<file path="config.mk">
export PLATFORM = ihp-sg13g2
export DESIGN_NAME = io_controller
export DESIGN_NICKNAME = d
export VERILOG_FILES = /design/src/rtl/io_controller_pkg.sv /design/src/rtl/io_controller_debounce.sv /design/src/rtl/io_controller.sv
export SDC_FILE = /design/constraint.sdc
export NUM_CORES = 1
export LEC_CHECK = 0
export BUFFER_PORTS_ARGS = -buffer_cell sg13g2_buf_4
export CAP_MARGIN = 20
export CORE_MARGIN = 30
export CORE_UTILIZATION = 45
export DETAILED_ROUTE_END_ITERATION = 7
export PLACE_DENSITY = 0.75
export SLEW_MARGIN = 10
export SYNTH_ARGS = -nofsm -noshare
export SYNTH_HDL_FRONTEND = slang
export SYNTH_SLANG_ARGS = --single-unit
</file>
<file path="constraint.sdc">
create_clock -name clock -period 1.5 [get_ports clock]
set_clock_uncertainty 0.1 [all_clocks]
set_input_delay 0.3 -clock clock [delete_from_list [all_inputs] [get_ports clock]]
set_output_delay 0.3 -clock clock [all_outputs]
set_load 0.02 [all_outputs]
</file>
<file path="src/rtl/io_controller_pkg.sv">
// Shared IO definitions: data width, 3-bit state codes (also decoded by the LCD driver), request bundle.
package io_controller_pkg;
    localparam int DATA_W = 32;

    localparam logic [2:0] ST_IDLE         = 3'd0;
    localparam logic [2:0] ST_WAIT_PRESS   = 3'd1;
    localparam logic [2:0] ST_WAIT_RELEASE = 3'd2;
    localparam logic [2:0] ST_DONE         = 3'd3;
    localparam logic [2:0] ST_HALTED       = 3'd4;

    typedef enum logic [2:0] {
        IDLE         = ST_IDLE,
        WAIT_PRESS   = ST_WAIT_PRESS,
        WAIT_RELEASE = ST_WAIT_RELEASE,
        DONE         = ST_DONE,
        HALTED       = ST_HALTED
    } io_state_e;

    typedef struct packed {
        logic halt;
        logic insert;
        logic out_write;
    } io_req_t;
endpackage

</file>
<file path="src/rtl/io_controller_debounce.sv">
// Confirm button conditioning: 2-flop synchronizer plus optional debounce (IO_DEBOUNCE_EN).
// rise/fall pulse in the cycle whose clock edge changes the accepted level.
module io_debounce #(
    parameter int DEBOUNCE_CYCLES = 500000
) (
    input  logic clock,
    input  logic reset,
    input  logic raw,
    output logic level,
    output logic rise,
    output logic fall
);
    logic [1:0] sync_q;
    logic       sync;

    always_ff @(posedge clock) begin
        if (reset) sync_q <= '0;
        else       sync_q <= {sync_q[0], raw};
    end
    assign sync = sync_q[1];

`ifdef IO_DEBOUNCE_EN
    localparam int CW = $clog2(DEBOUNCE_CYCLES) + 1;
    localparam logic [CW-1:0] CNT_LAST = CW'(DEBOUNCE_CYCLES - 1);

    logic [CW-1:0] cnt_q;
    logic          acc_q;
    logic          accept;

    // Accept on the edge that sees the DEBOUNCE_CYCLES-th consecutive differing sample.
    assign accept = (sync != acc_q) && (cnt_q >= CNT_LAST);

    always_ff @(posedge clock) begin
        if (reset) begin
            cnt_q <= '0;
            acc_q <= 1'b0;
        end else if (accept) begin
            cnt_q <= '0;
            acc_q <= sync;
        end else if (sync == acc_q) begin
            cnt_q <= '0;
        end else if (cnt_q != '1) begin
            cnt_q <= cnt_q + 1'b1;
        end
    end

    assign level = acc_q;
    assign rise  = accept &  sync;
    assign fall  = accept & ~sync;
`else
    logic unused_debounce_cfg;
    assign unused_debounce_cfg = |DEBOUNCE_CYCLES;

    assign level = sync;
    assign rise  =  sync_q[0] & ~sync;
    assign fall  = ~sync_q[0] &  sync;
`endif
endmodule

</file>
<file path="src/rtl/io_controller.sv">
// IN/OUT/HALT handshake between the control unit and the board switches/button/display.
// Build option IO_DEBOUNCE_EN enables confirm debouncing in io_debounce.
module io_controller
    import io_controller_pkg::*;
#(
    parameter int SW_WIDTH        = 16,
    parameter int DEBOUNCE_CYCLES = 500000
) (
    input  logic                clock,
    input  logic                reset,
    input  logic                isInsert,
    input  logic                outWrite,
    input  logic                isHalt,
    input  logic [SW_WIDTH-1:0] switches,
    input  logic                confirm,
    input  logic [DATA_W-1:0]   outData,
    output logic                ioStall,
    output logic [DATA_W-1:0]   insertData,
    output logic                insertValid,
    output logic [DATA_W-1:0]   displayData,
    output logic                displayValid,
    output logic                waitingInput,
    output logic                halted
);
    io_state_e         state_q, state_d;
    io_req_t           req;
    logic              btn_rise, btn_fall, btn_level_unused;
    logic              capture, show, stall;
    logic [DATA_W-1:0] insert_q, display_q;
    logic              display_vld_q;

    assign req = '{halt: isHalt, insert: isInsert, out_write: outWrite};

    io_debounce #(.DEBOUNCE_CYCLES(DEBOUNCE_CYCLES)) u_confirm (
        .clock (clock),
        .reset (reset),
        .raw   (confirm),
        .level (btn_level_unused),
        .rise  (btn_rise),
        .fall  (btn_fall)
    );

    always_ff @(posedge clock) begin
        if (reset) state_q <= IDLE;
        else       state_q <= state_d;
    end

    always_comb begin
        state_d = state_q;
        capture = 1'b0;
        show    = 1'b0;
        stall   = 1'b0;
        case (state_q)
            IDLE: begin
                stall = req.halt | req.insert;
                if (req.halt)           state_d = HALTED;
                else if (req.insert)    state_d = WAIT_PRESS;
                else if (req.out_write) show    = 1'b1;
            end
            WAIT_PRESS: begin
                stall = 1'b1;
                if (btn_rise) begin
                    capture = 1'b1;
                    state_d = WAIT_RELEASE;
                end
            end
            WAIT_RELEASE: begin
                stall = 1'b1;
                if (btn_fall) state_d = DONE;
            end
            DONE:    state_d = IDLE;
            HALTED:  stall   = 1'b1;
            default: state_d = IDLE;
        endcase
    end

    always_ff @(posedge clock) begin
        if (reset) begin
            insert_q      <= '0;
            display_q     <= '0;
            display_vld_q <= 1'b0;
        end else begin
            if (capture) insert_q <= DATA_W'(switches);
            if (show) begin
                display_q     <= outData;
                display_vld_q <= 1'b1;
            end
        end
    end

    assign ioStall      = stall & ~reset;
    assign insertData   = insert_q;
    assign insertValid  = (state_q == DONE);
    assign displayData  = display_q;
    assign displayValid = display_vld_q;
    assign waitingInput = (state_q == WAIT_PRESS) || (state_q == WAIT_RELEASE);
    assign halted       = (state_q == HALTED);
endmodule

</file>
### Word level (Yosys, flattened, before mapping)

Index checks and enable logic that the tools add are counted.

| storage, ports and cells | value |
|---|---|
| register bits after elaboration | 54 |
| output and inout port bits | 69 |
| bits of input ports | 54 |

| cells by class | value |
|---|---|
| equality and inequality tests | 7 |
| multiplexer cells | 12 |
| bitwise gates (word level) | 8 |
| reduce and logical (&&, ||, !) cells | 4 |

Operators with widths:

| cell | number |
|---|---|
| $mux 3 | 4 |
| $pmux 3 s4 | 1 |
| $eq 3x2->1 const B | 2 |
| $mux 1 | 6 |
| $ne 2x2->1 const B | 2 |
| $not 1->1 | 4 |
| $reduce_and 4->1 | 1 |
| $and 1x1->1 | 3 |
| $eq 3x1->1 const B | 1 |
| $eq 3x3->1 const B | 1 |
| $logic_not 3->1 | 1 |
| $ne 3x3->1 const B | 1 |
| $reduce_or 3->1 | 1 |
| $pmux 1 s2 | 1 |
| $logic_or 1x1->1 | 1 |
| $or 1x1->1 | 1 |

### Logic depth before layout (Yosys ltp)

Gate-level depths: netlist (run 1).

| logic depth | value |
|---|---|
| word-level depth | 4 |
| mapped depth | 7 |
| mapped depth without buffers | 4 |

### By module

From an unflattened synthesis (run 1), not the netlist that was laid out.

| second synthesis, totals | value |
|---|---|
| cells, all modules | 268 |
| area, all modules | 5031.3 um^2 |

Modules (own cells, without submodules):

| module | cells each | times used | sequential area each (um^2) | area each (um^2) |
|---|---|---|---|---|
| io_controller | 261 | 1 | 2547.4 | 4878.9 |
| io_debounce | 7 | 1 | 98.0 | 152.4 |

### Worst setup path before layout (run 1)

Ideal clock, no wire load.

| path | value |
|---|---|
| path type | register to register |
| from | register state_q[1] |
| to | register display_q[19] (netlist: displayData[19]) |
| setup slack | 0.408 ns |
| data required time | 1.272 ns |
| clock period less this slack | 1.092 ns |
| arrival time | 0.863 ns |
| cell stages (with the launch flop) | 8 |
| path through | dfrbpq_1 buf_16 nor4_2 and3_1 buf_8 buf_16 nand2_2 a21oi_2 |

| between the ends | value |
|---|---|
| longest elaborated chain between the ends | 2 |

RTL lines:

| item | line | RTL |
|---|---|---|
| start, declared | io_controller.sv:25 | `io_state_e state_q, state_d;` |
| start signal, assigned | io_controller.sv:45 | `else state_q <= state_d;` |
| $logic_not 3->1 | io_controller.sv:53 | `case (state_q)` |
| $mux 1 | io_controller.sv:53 |  |
| end signal, assigned | io_controller.sv:85 | `display_q <= outData;` |
| end, declared | io_controller.sv:29 | `logic [DATA_W-1:0] insert_q, display_q;` |

No other way between the ends.
A chain may end at the register's enable or synchronous reset.

### Worst setup path in the final report (run 1)

| path | value |
|---|---|
| from | register state_q[1] |
| to | output ioStall |

| between the ends | value |
|---|---|
| longest elaborated chain between the ends | 4 |
| elaborated cells on any way between the ends | 7 |

RTL lines:

| item | line | RTL |
|---|---|---|
| $eq 3x3->1 (tied with other cells) | io_controller.sv:53 |  |
| $reduce_or 3->1 (no source line) | n/a |  |
| $pmux 1 s2 (*) | io_controller.sv:53 |  |
| $and 1x1->1 (*) | io_controller.sv:91 | `assign ioStall = stall & ~reset;` |
| end, declared | io_controller.sv:17 | `output logic ioStall,` |

Mark *: on every way between the ends. The rest lies on a longest branch, timed or not.

==> results of run 1 <==
[layout by cell type (no fill, tap or decap), types with 5 or more instances in the layout]
master and n:
nand2_2 30, a21oi_1 21, tielo 16, buf_1 22, nand2_1 67, inv_1 5
a21oi_2 30, nand2b_1 5, nor2b_1 7, dfrbpq_1 54, tiehi 54, buf_4 115
[cells in the mapped netlist, drive strengths merged]
master	count
nand2	97
dfrbpq	54
a21oi	51
buf	36
nor2b	7
nand2b	5
and2	4
nor2	4
inv	3
nand3	3
o21ai	3
nor3	2
nor4	2
a221oi	1
and3	1
mux2	1
nand3b	1
tiehi	1
tielo	1
[metrics by stage]
stage | instances | utilization | instance area, um2
after floorplan | 345 | - | 5410
after global placement | 444 | 0.636 | 6760
after detailed placement | 444 | 0.636 | 6760
after CTS | 455 | 0.649 | 6900
after global routing | 455 | 0.649 | 6900
final | 455 | 0.649 | 6900
[cells by family after synthesis]
group                  count (synthesis)  synth area share
muxes                                  1           0.00369
buffers and inverters                 39            0.0970
AOI/OAI and AO/OA                     55             0.136
and+or+nand+nor                      126             0.223
DFF                                   54             0.538
other                                  2           0.00295
[layer usage]
layer | wire (um) | vias up
Metal4 | 13 | 0
Metal2 | 6560 | 904
Metal3 | 5210 | 4
Metal1 | - | 1201
Metal5 | 0 | -
[layout make-up]
| type | instances | area (um2) | area share |
|---|---|---|---|
| inverters | 3 | 16.3 | 0.00237 |
| clock inverters | 2 | 10.9 | 0.00158 |
| multi-input cells | 182 | 1780 | 0.258 |
| clock buffers | 9 | 131 | 0.0189 |
| flip-flops and latches | 54 | 2650 | 0.383 |
| repair buffers | 135 | 1810 | 0.262 |
| tie cells | 70 | 508 | 0.0736 |
[state kept, by name, summed over array words and instances (netlist names)]
name              flops
displayValid          1
insertData           16
displayData          32
state_q               3
u_confirm.sync_q      2
[how the worst max path moves through the flow]
stage,start,end
2_1_floorplan,state_q[1]$_SDFFE_PP0P_,displayData[19]$_SDFFE_PP0P_
3_3_place_gp,isHalt,displayData[30]$_SDFFE_PP0P_
3_5_place_dp,isHalt,displayData[30]$_SDFFE_PP0P_
4_1_cts,state_q[1]$_SDFFE_PP0P_,ioStall
5_1_grt,state_q[1]$_SDFFE_PP0P_,ioStall
6_report,state_q[1]$_SDFFE_PP0P_,ioStall
[report_power, final]
part | internal [mW] | switching, mW
sequential | 2.01 | 0.0241
clock | 0.225 | 0.296
combinational | 0.196 | 0.210
total | 2.44 | 0.530
[critical path: stages (launching register included)]
cell and delay [ns]:
dfrbpq_1 0.23, buf_1 0.14, nor2_1 0.10, nor2_1 0.05, nor3_1 0.09, buf_4 0.13
==> impl_metrics.ini, run 1 <==
[run_status]
status = complete, no violations

[global_route]
grt_max_degree = 9
grt.total_usage = 0.0601
grt_busiest_layer = Metal2
metal2_usage = 0.156
grt_util_metal4 = 0
grtUsagemetal3 = 0.0920
antenna_found_initial = 0
gr-total-overflow = 0
grt_pass1_wl_mm = 17.3
grt_pass1_vias = 2369

[sta]
rsz0062_at_grt = false
fin_setup_tns_ns = 0
fin_ws_ns = 0.120
hold_ws_ns = 0.114
min_period_ns = 1.38
drv_fanout = 0
finalCritPeriodShare = 0.920
clock.fmax_mhz = 725
worst_slew_pin_slew_ns = 0.251
setup_viol = 0
finalMaxSlewViolations = 0
hold_viol = 0
relSlewSlack = 0.900

[critical_path]
critPathMaxFanout = 6
cp-end-kind = output port
r2r_slack_ns = 0.18
critPathKind = reg2out
worstRegToRegCells = 6
cp.arrival_ns = 0.98
r2r-start = state_q[0]$_SDFFE_PP0P_
critPathRequiredTime_ns = 1.10
crit_path_start_kind = flop
reg2reg_to = insertData[8]$_SDFFE_PP0P_

[clock_network]
cts_max_level = 3
cts-root-buf = buf_4
cts_buffer_depth = 2
clkLatencyLatePin_ns = 0.23
cts_buffers = 9
postCtsHoldBufs = 0
clkSinkCount = 54
cts_setup_buffers = 0
cts_tree = built
cts_resized = 0
path_clk_slew_ns = 0.05

[logic_synthesis]
synthDominantCellAreaShare = 0.538
syn_inst = 277
ys_ff_latch = 54
yosysTopAreaCell = dfrbpq_1
post_synth.cell_area_avg_um2 = 17.8
synth_warnings = 1
yosysUniqueCellTypes = 27
syn-cell-area_um2 = 4920
ys_seq_area_frac = 0.538
ys_top_cells_by_area = dfrbpq_1 (54%), nand2_1 (9.9%), a21oi_2 (8.8%), nand2_2 (6.6%), a21oi_1 (3.9%)

[run]
maxCapViolCount = 0

[pwr]
total_power_mw = 2.97
powerDensity_nw_per_um2 = 430
vdd_ir_drop_max_mv = 5.20
leakage_nw = 279

[final_layout]
antenna_cells = 0
fill_cells = 551
final_nets = 509
syn2layout_area_growth_pct = 40.2
post_route_cells_drive_above_1_share = 0.404

[routing]
drt-initial-drc-count = 82
routedWlPerCell_um = 25.9
drt_first_pass_iters = 4
avgViaCountPerCell = 4.64
ant_nets = 0
vias = 2109
totalWireLength_mm = 11.8
drc = 0

[floorplan]
fp.dieArea_um2 = 27100
io-pin-count = 123
core-area_um2 = 10600
dieWidth_um = 165
fp.dieH_um = 165
initial_core_util = 0.463
rows = 27
nWellTaps = 0

[min_path]
holdPathStages = 2
holdPathEnd = u_confirm.sync_q[0]$_SDFF_PP0_
worstHoldStart = confirm
hold_class = in2reg

[place]
dp_slack_ns = 0.155
dp_hpwl_mm = 10.3
io_buffers = 106
place.gp.congestion = 0.542
(Power assumes the default switching activity.)
==> run 2, diff against run 1 <==
Settings changed: CORE_ASPECT_RATIO from default to 0.5.
==> run 2 against run 1 <==
Against the previous run:
- combinational power shrank 2%
- utilization increased by 0.61 points
- register-to-register slack got worse by 0.02 ns
- via count is 0.66% higher
- worst setup slack improved by 0.035 ns
- maximum frequency grew 2.6%
- non-clock buffer count shrank 3
- sequential power hardly changed
- design area rose by 0.50%
- largest power group unchanged
- worst hold slack better by 0.062 ns
==> impl_metrics.ini, run 2 (synthesized netlist as in run 1, its figures left out) <==
[run_status]
status = complete, no violations

[global_route]
antenna_found_initial = 0
grt_pass1_wl_mm = 17.3
grt_pass1_vias = 2392
grt_max_degree = 9
grt.total_usage = 0.0560
gr-total-overflow = 0

[pwr]
sequentialPowerShare = 0.636
powerDensity_nw_per_um2 = 465
leakage_nw = 276
power_frac_comb = 0.123
clkPwrFrac = 0.242
internal-power_mw = 2.66
switching_power_uw = 568
vdd_ir_drop_max_mv = 9.93
power_switching_share = 0.176

[final_layout]
multi_input_area_um2 = 1780
post-route-util = 0.655
post_route_cells_drive_above_1_share = 0.405
largest_reg_flops = 32
layout_commonest_cell = buf_4
fill_cells = 545
antenna_cells = 0
seq_area_um2 = 2650
final_nets = 506
syn2layout_area_growth_pct = 40.9
layout_common_cells = buf_4 (107), nand2_1 (67), dfrbpq_1 (54), tiehi (54)

[clock_network]
path_clk_slew_ns = 0.03
cts_resized = 0
clkSinkCount = 54
cts_buffers = 9
cts_max_level = 3
clkLatencyLatePin_ns = 0.17
cts_setup_buffers = 0
postCtsHoldBufs = 0
cts_buffer_depth = 2
cts_tree = built
cts-root-buf = buf_8

[routing]
wirelength_metal2_mm = 6.84
dr_wl_metal4_um = 23
vias = 2123
drt_first_pass_iters = 4
routedWlPerCell_um = 25.4
avgViaCountPerCell = 4.70
ant_nets = 0
top_layer = Metal4
totalWireLength_mm = 11.5
drc = 0
wl_metal3_mm = 4.62
drt-initial-drc-count = 84

[critical_path]
critPathKind = reg2out
cp.arrival_ns = 0.94
crit_path_start_kind = flop
critPathMaxFanout = 7
critPathRequiredTime_ns = 1.10
cp-end-kind = output port

[sta]
worst_slew_pin_slew_ns = 0.275
rsz0062_at_grt = false
hold_viol = 0
drv_fanout = 0
clock.fmax_mhz = 744
min_period_ns = 1.34
finalCritPeriodShare = 0.896
fin_setup_tns_ns = 0
setup_viol = 0
relSlewSlack = 0.891
finalMaxSlewViolations = 0

[floorplan]
dieWidth_um = 208
rows = 19
fp.dieArea_um2 = 27800
fp.dieH_um = 134
io-pin-count = 123
nWellTaps = 0
core-area_um2 = 10600
initial_core_util = 0.465

[place]
dp_hpwl_mm = 10.0
place.gp.congestion = 0.553
io_buffers = 106

[run]
maxCapViolCount = 0

[min_path]
hold_class = in2reg
run 2: cell count changes in the layout (fill, tap and decap cells not counted), sizes merged:
| cell | before | now |
|---|---|---|
| buf | 144 | 141 |
run 2: cell type report:
class | count | area share
Clock buffer | 9 | 0.0306
Clock inverter | 2 | 0.00157
Inverter | 3 | 0.00235
Multi-Input combinational cell | 182 | 0.257
Sequential cell | 54 | 0.381
Tie cell | 70 | 0.0733
Timing Repair Buffer | 132 | 0.254
run 2: through the flow:
step | total power [mW] | area, um2 | hold WS (ns) | worst slack (ns) | instances
detailed placement | 2.46 | 6710 | 0.195 | 0.127 | 441
finish | 3.23 | 6930 | 0.176 | 0.155 | 452
global route | 3.34 | 6930 | 0.164 | 0.0472 | 452
CTS | 3.25 | 6930 | 0.168 | 0.149 | 452
global placement | 2.45 | 6710 | 0.186 | 0.188 | 441
floorplan | 2.30 | 5410 | 0.173 | 0.408 | 345
run 2: path summary, 6_finish.rpt:
check / startpoint / cells past startpoint / end / slack, ns
worst max-delay path: state_q[2]$_SDFFE_PP0P_ / 5 / ioStall / 0.16
worst min-delay path: confirm / 2 / u_confirm.sync_q[0]$_SDFF_PP0_ / 0.18
worst max register to register: state_q[0]$_SDFFE_PP0P_ / 5 / insertData[10]$_SDFFE_PP0P_ / 0.16
worst min register to register: insertData[1]$_SDFFE_PP0P_ / 2 / insertData[1]$_SDFFE_PP0P_ / 0.20
run 2: layer usage:
metal,vias to the layer above,GRT usage
Metal1,1204,-
Metal2,909,0.149
Metal3,10,0.0824
Metal4,0,0
Metal5,-,0
run 2: worst max-delay path: stages (launching register included):
cell      delay, ns
dfrbpq_1       0.24
buf_1          0.15
a21oi_1        0.10
nor2_1         0.05
nor3_1         0.10
buf_4          0.13
run 2: power groups by stage:
stage | logic (mW) | registers [mW] | clock network (mW)
2_1_floorplan | 0.220 | 2.08 | 0
3_3_place_gp | 0.385 | 2.07 | 0
3_5_place_dp | 0.394 | 2.07 | 0
4_1_cts | 0.395 | 2.05 | 0.809
5_1_grt | 0.434 | 2.05 | 0.850
6_report | 0.396 | 2.05 | 0.780
==> run 3, diff against run 2 <==
Clock period 1.5 ns to 1.7 ns, I/O delays scaled along.
==> run 3 against run 2 <==
Against the previous run:
- count of clock-buffer cells in the layout unchanged
- sequential power shrank 12%
- first-iteration DRC count up 52%
- sequential share of layout area increased by 0.060 points
- largest power group unchanged
==> impl_metrics.ini, run 3 (synthesized netlist as in run 1, its figures left out) <==
[final_layout]
stdcell_count = 451
layout_common_cells = buf_4 (109), nand2_1 (67), dfrbpq_1 (54), tiehi (54)
antenna_cells = 0
post_route_cells_drive_above_1_share = 0.406
largest_reg_flops = 32
final_cell_area_um2 = 6920
final_nets = 505
fill_cells = 520
post-route-util = 0.654
syn2layout_area_growth_pct = 40.7
seq_area_um2 = 2650
multi_input_area_um2 = 1780
layout_commonest_cell = buf_4

[place]
place_area_um2 = 6700
dp_cells = 440
dp_hpwl_mm = 10.0
io_buffers = 106
place.gp.congestion = 0.563

[sta]
clock.fmax_mhz = 717
min_period_ns = 1.39
drv_fanout = 0
relSlewSlack = 0.865
worst_slew_pin_slew_ns = 0.337
finalMaxSlewViolations = 0
hold_viol = 0
setup_viol = 0
fin_setup_tns_ns = 0
hold_ws_ns = 0.191
finalCritPeriodShare = 0.820
rsz0062_at_grt = false

[critical_path]
path_common_cell = buf_1
max_stage_delay_ns = 0.18
critPathMaxFanout = 8
crit_slowest_cell = dfrbpq_1
crit_path_start_kind = flop
critPathRequiredTime_ns = 1.26
cp.arrival_ns = 0.95
critPathBufInv = 3
cp_top_family = buffers and inverters
critPathKind = reg2out
path_cells = buf_1, buf_1, nand2b_1, a21oi_1, buf_4
cp-end-kind = output port

[min_path]
hold_class = reg2reg

[routing]
drt_first_pass_iters = 4
ant_nets = 0
drt-initial-drc-count = 128
totalWireLength_mm = 11.4
avgViaCountPerCell = 4.63
vias = 2089
drc = 0
routedWlPerCell_um = 25.4

[floorplan]
fp.dieH_um = 134
rows = 19
core-area_um2 = 10600
initial_core_util = 0.465
fp.dieArea_um2 = 27800
io-pin-count = 123
dieWidth_um = 208
nWellTaps = 0

[pwr]
powerDensity_nw_per_um2 = 410
leakage_nw = 280
vdd_ir_drop_max_mv = 2.01

[run_status]
status = complete, no violations

[clock_network]
cts_buffer_depth = 2
clkLatencyLatePin_ns = 0.17
postCtsHoldBufs = 0
cts_max_level = 3
cts_buffers = 9
cts_tree = built
path_clk_slew_ns = 0.03
cts_resized = 0
cts-root-buf = buf_8
clkSinkCount = 54
cts_setup_buffers = 0

[global_route]
gr-total-overflow = 0
grt.total_usage = 0.0546
antenna_found_initial = 0
grt_pass1_vias = 2333
grt_pass1_wl_mm = 16.7
grt_max_degree = 9

[run]
maxCapViolCount = 0
run 3: changes by cell type in the layout (fill, tap and decap cells not counted):
| cell | before | now |
|---|---|---|
| buf_2 | 4 | 3 |
| buf_1 | 20 | 19 |
| buf_8 | 10 | 9 |
| buf_4 | 107 | 109 |
run 3: worst min-delay path, cell delays in order (launching register included):
cell and delay, ns:
dfrbpq_1 0.18, inv_1 0.03, a21oi_1 0.05
run 3: final timing paths:
path | slack, ns | from | end | cells after the start
worst min-delay path | 0.19 | displayValid$_SDFFE_PP0P_ | displayValid$_SDFFE_PP0P_ | 2
worst min register to register | 0.19 | displayValid$_SDFFE_PP0P_ | displayValid$_SDFFE_PP0P_ | 2
worst max register to register | 0.34 | state_q[0]$_SDFFE_PP0P_ | insertData[0]$_SDFFE_PP0P_ | 6
worst max-delay path | 0.31 | state_q[0]$_SDFFE_PP0P_ | waitingInput | 5
run 3: power by group:
| part | internal, mW | switching (mW) | total [mW] |
|---|---|---|---|
| clock | 0.393 | 0.289 | 0.682 |
| combinational | 0.167 | 0.185 | 0.352 |
| sequential | 1.79 | 0.0208 | 1.81 |
run 3: cell type report:
type	instances	area share
Clock buffer	9	0.0307
Clock inverter	2	0.00157
Inverter	3	0.00236
Multi-Input combinational cell	182	0.258
Sequential cell	54	0.382
Tie cell	70	0.0734
Timing Repair Buffer	131	0.252
run 3: through the flow:
stage	worst slack, ns	power [mW]
4_1_cts	0.289	2.86
3_5_place_dp	0.246	2.17
6_report	0.306	2.84
3_3_place_gp	0.275	2.17
2_1_floorplan	0.549	2.03
5_1_grt	0.202	2.94
run 3: per-layer routing:
layer	routed length (um)	GRT usage	share of wire
Metal2	6700	0.145	0.59
Metal3	4660	0.0809	0.41
Metal4	78	0	0.0068
Metal5	0	0	0
